--- config.mk ---
export PLATFORM = asap7
export DESIGN_NAME = parity_frame_ctrl
export DESIGN_NICKNAME = d
export VERILOG_FILES = /design/src/rtl/parity_frame_ctrl.sv
export SDC_FILE = /design/constraint.sdc
export NUM_CORES = 1
export LEC_CHECK = 0
export BUFFER_PORTS_ARGS = -buffer_cell BUFx4_ASAP7_75t_R
export CAP_MARGIN = 10
export CORE_MARGIN = 1.2
export CORE_UTILIZATION = 40
export CORNER = WC
export CTS_BUF_LIST = BUFx16f_ASAP7_75t_R
export DETAILED_ROUTE_END_ITERATION = 12
export REMOVE_ABC_BUFFERS = 1
export SYNTH_ARGS = -nofsm -noshare
export SYNTH_HDL_FRONTEND = slang
export SYNTH_SLANG_ARGS = --single-unit
--- constraint.sdc ---
# times in ps, capacitances in fF
create_clock -name clk -period 1180 [get_ports clk]
set_clock_uncertainty 15 [all_clocks]
set_input_delay 0 -clock clk [delete_from_list [all_inputs] [get_ports clk]]
set_output_delay 0 -clock clk [all_outputs]
set_load 3 [all_outputs]
--- src/rtl/parity_frame_ctrl.sv ---
// parity_frame_ctrl: deserializes 5-bit frames (a,b,c,d,p) from a serial line
// and runs each frame through the parity checker. The data nibble and the error
// verdict are registered and offered downstream over a valid/ready handshake.
// The block also keeps a saturating error count and a sticky alarm that is set
// by a run of consecutive bad frames.

// Team 4-bit parity checker: e = 1 flags an even-parity error over five bits.
module boolean (
  input  logic a,
  input  logic b,
  input  logic c,
  input  logic d,
  input  logic p,
  output logic e
);
  assign e = a ^ b ^ c ^ d ^ p;
endmodule

module parity_frame_ctrl #(
  parameter int ERR_CNT_W    = 8,
  parameter int ALARM_THRESH = 3   // legal range 1..15
) (
  input  logic                 clk,
  input  logic                 rst_n,
  input  logic                 start,
  input  logic                 sdi,
  input  logic                 out_ready,
  input  logic                 clr_count,
  output logic                 busy,
  output logic                 out_valid,
  output logic [3:0]           out_data,
  output logic                 out_err,
  output logic [ERR_CNT_W-1:0] err_count,
  output logic                 alarm
);

  typedef enum logic [1:0] {
    IDLE   = 2'd0,
    SHIFT  = 2'd1,
    CHECK  = 2'd2,
    REPORT = 2'd3
  } state_t;

  localparam logic [3:0]           THRESH    = 4'(ALARM_THRESH);
  localparam logic [3:0]           CONSEC_MX = 4'hF;
  localparam logic [ERR_CNT_W-1:0] CNT_MAX   = '1;

  state_t               state_q,   state_d;
  logic [2:0]           bit_idx_q, bit_idx_d;
  logic [4:0]           frame_q,   frame_d;
  logic [3:0]           data_q,    data_d;
  logic                 err_q,     err_d;
  logic [ERR_CNT_W-1:0] cnt_q,     cnt_d;
  logic [3:0]           consec_q,  consec_d;
  logic                 alarm_q,   alarm_d;
  logic                 chk_e;

  // The checker always looks at the frame register; its result is only
  // captured in CHECK, once all five bits are in place.
  boolean u_chk (
    .a (frame_q[0]),
    .b (frame_q[1]),
    .c (frame_q[2]),
    .d (frame_q[3]),
    .p (frame_q[4]),
    .e (chk_e)
  );

  // Next-state logic for the frame sequencer, result registers and counters.
  always_comb begin
    state_d   = state_q;
    bit_idx_d = bit_idx_q;
    frame_d   = frame_q;
    data_d    = data_q;
    err_d     = err_q;
    cnt_d     = cnt_q;
    consec_d  = consec_q;
    alarm_d   = alarm_q;

    case (state_q)
      IDLE: begin
        // sdi in the start cycle is not part of the frame.
        if (start) begin
          state_d   = SHIFT;
          bit_idx_d = 3'd0;
        end
      end
      SHIFT: begin
        frame_d[bit_idx_q] = sdi;
        if (bit_idx_q == 3'd4) begin
          state_d   = CHECK;
          bit_idx_d = 3'd0;
        end else begin
          bit_idx_d = bit_idx_q + 3'd1;
        end
      end
      CHECK: begin
        data_d = frame_q[3:0];
        err_d  = chk_e;
        if (chk_e) begin
          if (cnt_q != CNT_MAX) cnt_d = cnt_q + ERR_CNT_W'(1);
          if (consec_q != CONSEC_MX) consec_d = consec_q + 4'd1;
        end else begin
          consec_d = 4'd0;
        end
        state_d = REPORT;
      end
      REPORT: begin
        // Result is held until downstream takes it; start is not queued.
        if (out_ready) state_d = IDLE;
      end
      default: state_d = IDLE;
    endcase

    // Sticky: once the run length reaches the threshold only a clear drops it.
    if (consec_d >= THRESH) alarm_d = 1'b1;

    // A clear overrides any increment made in the same cycle.
    if (clr_count) begin
      cnt_d    = '0;
      consec_d = 4'd0;
      alarm_d  = 1'b0;
    end
  end

  // State and datapath registers with asynchronous active-low reset.
  always_ff @(posedge clk or negedge rst_n) begin
    if (!rst_n) begin
      state_q   <= IDLE;
      bit_idx_q <= 3'd0;
      frame_q   <= 5'd0;
      data_q    <= 4'd0;
      err_q     <= 1'b0;
      cnt_q     <= '0;
      consec_q  <= 4'd0;
      alarm_q   <= 1'b0;
    end else begin
      state_q   <= state_d;
      bit_idx_q <= bit_idx_d;
      frame_q   <= frame_d;
      data_q    <= data_d;
      err_q     <= err_d;
      cnt_q     <= cnt_d;
      consec_q  <= consec_d;
      alarm_q   <= alarm_d;
    end
  end

  assign busy      = (state_q != IDLE);
  assign out_valid = (state_q == REPORT);
  assign out_data  = data_q;
  assign out_err   = err_q;
  assign err_count = cnt_q;
  assign alarm     = alarm_q;

endmodule

==> results.ini, run 1 <==
[logic_synthesis]
synth_area_leaders = DFFASRHQNx1, OA21x2, INVx1, AO21x1, NAND2x1
synth_top_cell_by_area = DFFASRHQNx1
ys_ff_latch = 28
ys_warn_count = 1
yosysSeqAreaShare = 0.4386
netlist.area_leader.share = 0.4386
postSynthCellCount = 167
netlist_area_um2 = 24.20
ys_async_sr_fraction = 1.000
syn-mean-instance-area_um2 = 0.1449
synth_ff_type = DFFASRHQNx1
yosys.cell_types.count = 34

[clocking]
root_buffer = BUFx16f
clkTransAtPathRegs_ps = 17
cts_buffers = 3
cts_tree = built
insertion_delay_ps = 52
clock-sinks = 28
htreeDepth = 1
post_cts_resized = 0
clockBufferDepth = 2

[routing]
drt-pass1-iter-count = 4
drtIter0Drc = 13
m3_wirelength_um = 223
via_per_inst = 6.221
wl_um = 454
antenna_left = 0
avgRoutedWirePerCell_um = 1.645
drc = 0
wl_m4_um = 34
drt-m2-wl_um = 186
dr_total_vias = 1717

[critical_path]
worstPathArrival_ps = 472
criticalPathCategory = flip-flop to flip-flop
worstSetupStartpointType = flip-flop
crit_required_ps = 1188
r2r_slack_ps = 715
end_kind = flip-flop
worstPathMaxFanout = 17

[global_routing]
m4_usage = 0.01603
gr-max-usage-layer = M2
m2_usage = 0.1303
grt_pass1_wl_um = 751
gr-usage-m3 = 0.1132
globalRouteOverflowTotal = 0
grt_pass1_vias = 1596
track_usage = 0.05615
grt_max_degree = 29

[power_and_ir_drop]
power.density_nw_per_um2 = 3926
peakVddDrop_v = 0.001503
leakagePower_nw = 312.9

[flow_run]
maxCapViolations = 0

[timing]
fin_crit_sh = 0.3939
min_period_ps = 464.8
rsz0062_at_grt = false
tightest_slew_ps = 193.1
worst_hold_slack_ps = 0.7676
hold_violations = 0
finalSetupViolCount = 0
fmax_ghz = 2.151
slew_headroom = 0.3965
fin_setup_tns_ps = 0
slew_viol_final = 0

[final_layout]
area_delta_synth_final_pct = 24.46
nets = 227
fin_cells = 276
insertedDiodeCount = 0
fill_cells = 301
drive_above_1_share = 0.3091
multi_input_area_um2 = 11.93
seqCellArea_um2 = 10.61

[die]
ios = 22
core_um2 = 58.38
chipHeight_um = 10.18
die_area_um2 = 103.6
start_util = 0.4146
die_w_um = 10.18
rows = 28

[place]
io_buffers = 21
gp_routability_congestion = 0.5607
dp_hpwl_um = 335.7
place_inst = 265

[outcome]
status = finished clean

[worst_hold_path]
holdCritPathClass = input pin to flip-flop

sequential cells by signal, indices dropped and copies added (netlist names):
signal and cells:
out_err 1, bit_idx_q 3, out_data 4, consec_q 4, state_q 2, frame_q 5
alarm 1, err_count 8
synth_stat cells (2+ instances only):
cell	count
AND2x2	3
AND3x1	9
AND4x1	2
AND5x1	3
AO21x1	11
AO31x2	3
AOI211x1	3
AOI21x1	3
BUFx2	3
DFFASRHQNx1	28
INVx1	24
NAND2x1	11
NOR2x1	10
OA211x2	2
OA21x2	14
OAI22x1	2
OR2x2	3
OR3x1	9
OR4x1	3
OR5x1	3
XNOR2x2	3
XOR2x2	3
critical path, stage by stage, from the launching register on:
cell         delay [ps]
DFFASRHQNx1         137
INVx1                76
AND2x6               65
AND2x2               49
AND5x1               65
AO21x1               26
final cells by class:
type | instances | area share
Multi-Input combinational cell | 108 | 0.3959
Sequential cell | 28 | 0.3524
Timing Repair Buffer | 28 | 0.08809
Tap cell | 56 | 0.05421
Tie cell | 28 | 0.04066
Inverter | 24 | 0.03485
Clock buffer | 3 | 0.03195
Clock inverter | 1 | 0.001936
cell usage in the layout, fill, tap and decap left out:
cell	instances
AO221x2	1
TIEHIx1	28
OA21x2	14
OA211x2	2
NAND2x1	11
AND2x2	3
XNOR2x2	3
OA31x2	1
OR5x2	1
OR5x1	3
AOI211x1	3
AND4x1	2
OR4x2	1
OR4x1	3
DFFASRHQNx1	28
AND2x6	1
AOI22x1	1
INVx1	24
AO31x2	3
AND3x1	9
OAI22x1	2
AOI221x1	1
BUFx16f	3
XNOR2x1	1
XOR2x2	3
OR2x2	3
BUFx2	7
INVx2	1
AND5x1	3
NOR2x1	10
AOI21x1	3
OR3x1	9
BUFx4	21
AO21x1	11
report_power, final:
group	switching [W]	total, W	internal (W)
logic	0.0000333	0.0000623	0.0000288
clock network	0.00000786	0.0000218	0.0000140
registers	0.00000791	0.0000341	0.0000261
cells by family after synthesis:
family | Yosys count | synth area share
AND/OR/NAND/NOR | 59 | 0.2301
buffers and inverters | 30 | 0.06687
other | 1 | 0.001807
AO/OA/AOI/OAI | 42 | 0.2157
XOR/XNOR | 7 | 0.04699
flip-flops | 28 | 0.4386
through the flow:
step | setup slack [ps] | utilization | area (um2) | total power, W
2_1_floorplan | 740.3 | - | 24.82 | 0.00008373
3_3_place_gp | 723.5 | 0.4898 | 28.59 | 0.00009537
3_5_place_dp | 716.8 | 0.4898 | 28.59 | 0.00009576
4_1_cts | 715.2 | 0.5160 | 30.12 | 0.0001182
5_1_grt | 699.0 | 0.5160 | 30.12 | 0.0001227
6_report | 715.2 | 0.5160 | 30.12 | 0.0001183
final timing paths:
path / startpoint / to / cells past startpoint
min in group asynchronous: rst_n / out_data[1] / 3
max in group asynchronous: rst_n / err_count[0] / 3
hold reg to reg: err_count[4] / err_count[4] / 1
setup reg to reg: state_q[1] / err_count[1] / 5
hold / removal: out_ready / state_q[1] / 4
setup / recovery: state_q[1] / err_count[1] / 5
metal layers:
| layer | share of wire | vias up |
|---|---|---|
| M6 | 0 | 0 |
| M4 | 0.075 | 14 |
| M2 | 0.41 | 976 |
| M5 | 0.020 | 0 |
| M3 | 0.49 | 73 |
| M1 | - | 654 |
| M7 | 0 | - |
repair_timing:
| item | CTS | global route |
|---|---|---|
| hold buffers | 7 | 0 |
| setup buffers | 0 | 0 |
| hold endpoints to repair | 43 | 0 |
Power figures use the tool's default switching activity.
==> run 2, diff against run 1 <==
==> constraint.sdc (replaced) <==
# times in ps, capacitances in fF
create_clock -name clk -period 435 [get_ports clk]
set_clock_uncertainty 15 [all_clocks]
set_input_delay 0 -clock clk [delete_from_list [all_inputs] [get_ports clk]]
set_output_delay 0 -clock clk [all_outputs]
set_load 3 [all_outputs]
==> run 2 against run 1 <==
- die area is the same
- cell area grew 3.9%
- via count grew 5.7%
- largest power group unchanged
==> results.ini, run 2 (synthesis results as in run 1) <==
[place]
dp_hpwl_um = 341.5  ; +1.7%
io_buffers = 21  ; unchanged
place_area_um2 = 29.68  ; +3.8%
gp_routability_congestion = 0.5799  ; +3.4%
place_inst = 280  ; +5.7%

[timing]
tightest_slew_ps = 186.4  ; -6.713 ps
slew_viol_final = 0  ; unchanged
rsz0062_at_grt = false
min_period_ps = 425.1  ; -39.70 ps
fin_crit_sh = 0.9773  ; +0.5834
finalSetupViolCount = 0  ; unchanged
slew_headroom = 0.4175  ; +0.02098
hold_violations = 0  ; unchanged
fmax_ghz = 2.352  ; +9.3%

[power_and_ir_drop]
power.density_nw_per_um2 = 10510  ; +170%
leakagePower_nw = 332.7  ; +6.3%
peakVddDrop_v = 0.004231  ; +180%

[routing]
drc = 0  ; unchanged
drt-pass1-iter-count = 2  ; -2
wl_um = 462  ; +1.8%
avgRoutedWirePerCell_um = 1.582  ; -3.8%
antenna_left = 0  ; unchanged
drtIter0Drc = 21  ; +8
via_per_inst = 6.216  ; about the same
dr_total_vias = 1815  ; +5.7%

[clocking]
clkTransAtPathRegs_ps = 17  ; about the same
cts_buffers = 3  ; unchanged
htreeDepth = 1  ; unchanged
post_cts_resized = 0  ; unchanged
clockBufferDepth = 2  ; unchanged
clock-sinks = 28  ; unchanged
cts_tree = built
insertion_delay_ps = 51  ; about the same
root_buffer = BUFx16f

[critical_path]
worstSetupStartpoint = frame_q[2]
end_kind = flip-flop
crit_required_ps = 462  ; -725 ps
crit_end = err_count[5]
worstPathArrival_ps = 452  ; -20 ps
regToRegStartpoint = frame_q[2]
criticalPathCategory = flip-flop to flip-flop
reg2reg_to = err_count[5]
r2r_slack_ps = 10  ; -705 ps
reg2reg_depth = 5  ; unchanged
worstSetupStartpointType = flip-flop
worstPathMaxFanout = 9  ; -8

[die]
core_um2 = 58.38  ; unchanged
start_util = 0.4146  ; unchanged
die_w_um = 10.18  ; unchanged
die_area_um2 = 103.6  ; unchanged
chipHeight_um = 10.18  ; unchanged
rows = 28  ; unchanged
ios = 22  ; unchanged

[outcome]
status = finished clean

[global_routing]
grt_max_degree = 29  ; unchanged
grt_pass1_vias = 1682  ; +5.4%
track_usage = 0.05707  ; +0.0009239
globalRouteOverflowTotal = 0  ; unchanged
grt_pass1_wl_um = 756  ; +0.67%

[final_layout]
fin_cells = 292  ; +5.8%
fin_area_um2 = 31.29  ; +3.9%
nets = 243  ; +7.0%
drive_above_1_share = 0.3559  ; +0.04684
largest_register_ffs = 8  ; unchanged
area_delta_synth_final_pct = 29.28
insertedDiodeCount = 0  ; unchanged
layout_common_cells = DFFASRHQNx1, TIEHIx1, INVx1, BUFx2, BUFx4

[worst_hold_path]
holdCritPathClass = input pin to flip-flop

[flow_run]
maxCapViolations = 0  ; unchanged

==> run 2: changes by cell type in the layout (fill, tap and decap cells not counted), sizes merged <==
cell,before,now
BUF,31,47
==> run 2: per-stage QoR <==
step	hold slack [ps]	worst slack, ps	power, W	utilization	setup TNS (ps)
global route	6.834	0.6277	0.0003432	0.5360	0
finish	8.222	9.870	0.0003289	0.5360	0
detailed placement	12.75	13.01	0.0002684	0.5085	0
global placement	12.31	16.66	0.0002661	0.5085	0
floorplan	-43.25	-4.686	0.0002267	-	-8.666
CTS	7.597	9.242	0.0003298	0.5360	0
==> run 2: metal layers <==
layer	wire [um]	part of all wire	global-route usage
M6	0	0	0
M3	217	0.47	0.1129
M2	190	0.41	0.1355
M7	0	0	0
M5	10	0.022	0.01332
M4	44	0.095	0.01563
==> run 2: worst max-delay path: stages (launching register included) <==
cell and delay, ps:
DFFASRHQNx1 95, XOR2x2 63, XOR2x2 49, XNOR2x1 61
OR5x1 77, OA211x2 55
==> run 2: how the worst min path moves through the flow <==
stage / start / endpoint / cells after the start
finish: sdi / frame_q[1] / 3
global route: sdi / frame_q[2] / 3
CTS: sdi / frame_q[1] / 3
detailed placement: rst_n / out_data[3] / 1
global placement: rst_n / out_data[3] / 1
floorplan: rst_n / alarm / 0
==> run 2: what timing repair did <==
action	in CTS	in global routing
setup endpoints to repair	0	1
hold buffers	8	0
setup buffers	0	0
endpoints found under the hold margin	43	0
==> run 2: final cells by class <==
type	instances	area, um2
tap	56	1.633
inverter	24	1.050
clock buffer	3	0.9623
tie	28	1.225
fill	322	27.09
clock inverter	1	0.05832
sequential	28	10.61
timing repair buffer	44	3.820
multi-input combinational	108	11.93
==> run 2: where the power goes <==
group | internal (W) | switching, W | leakage (nW) | total (W)
clock | 0.0000379 | 0.0000214 | 21.9 | 0.0000593
sequential | 0.0000708 | 0.0000103 | 59.0 | 0.0000811
combinational | 0.0000861 | 0.000102 | 252 | 0.000188
total | 0.000195 | 0.000134 | 333 | 0.000329
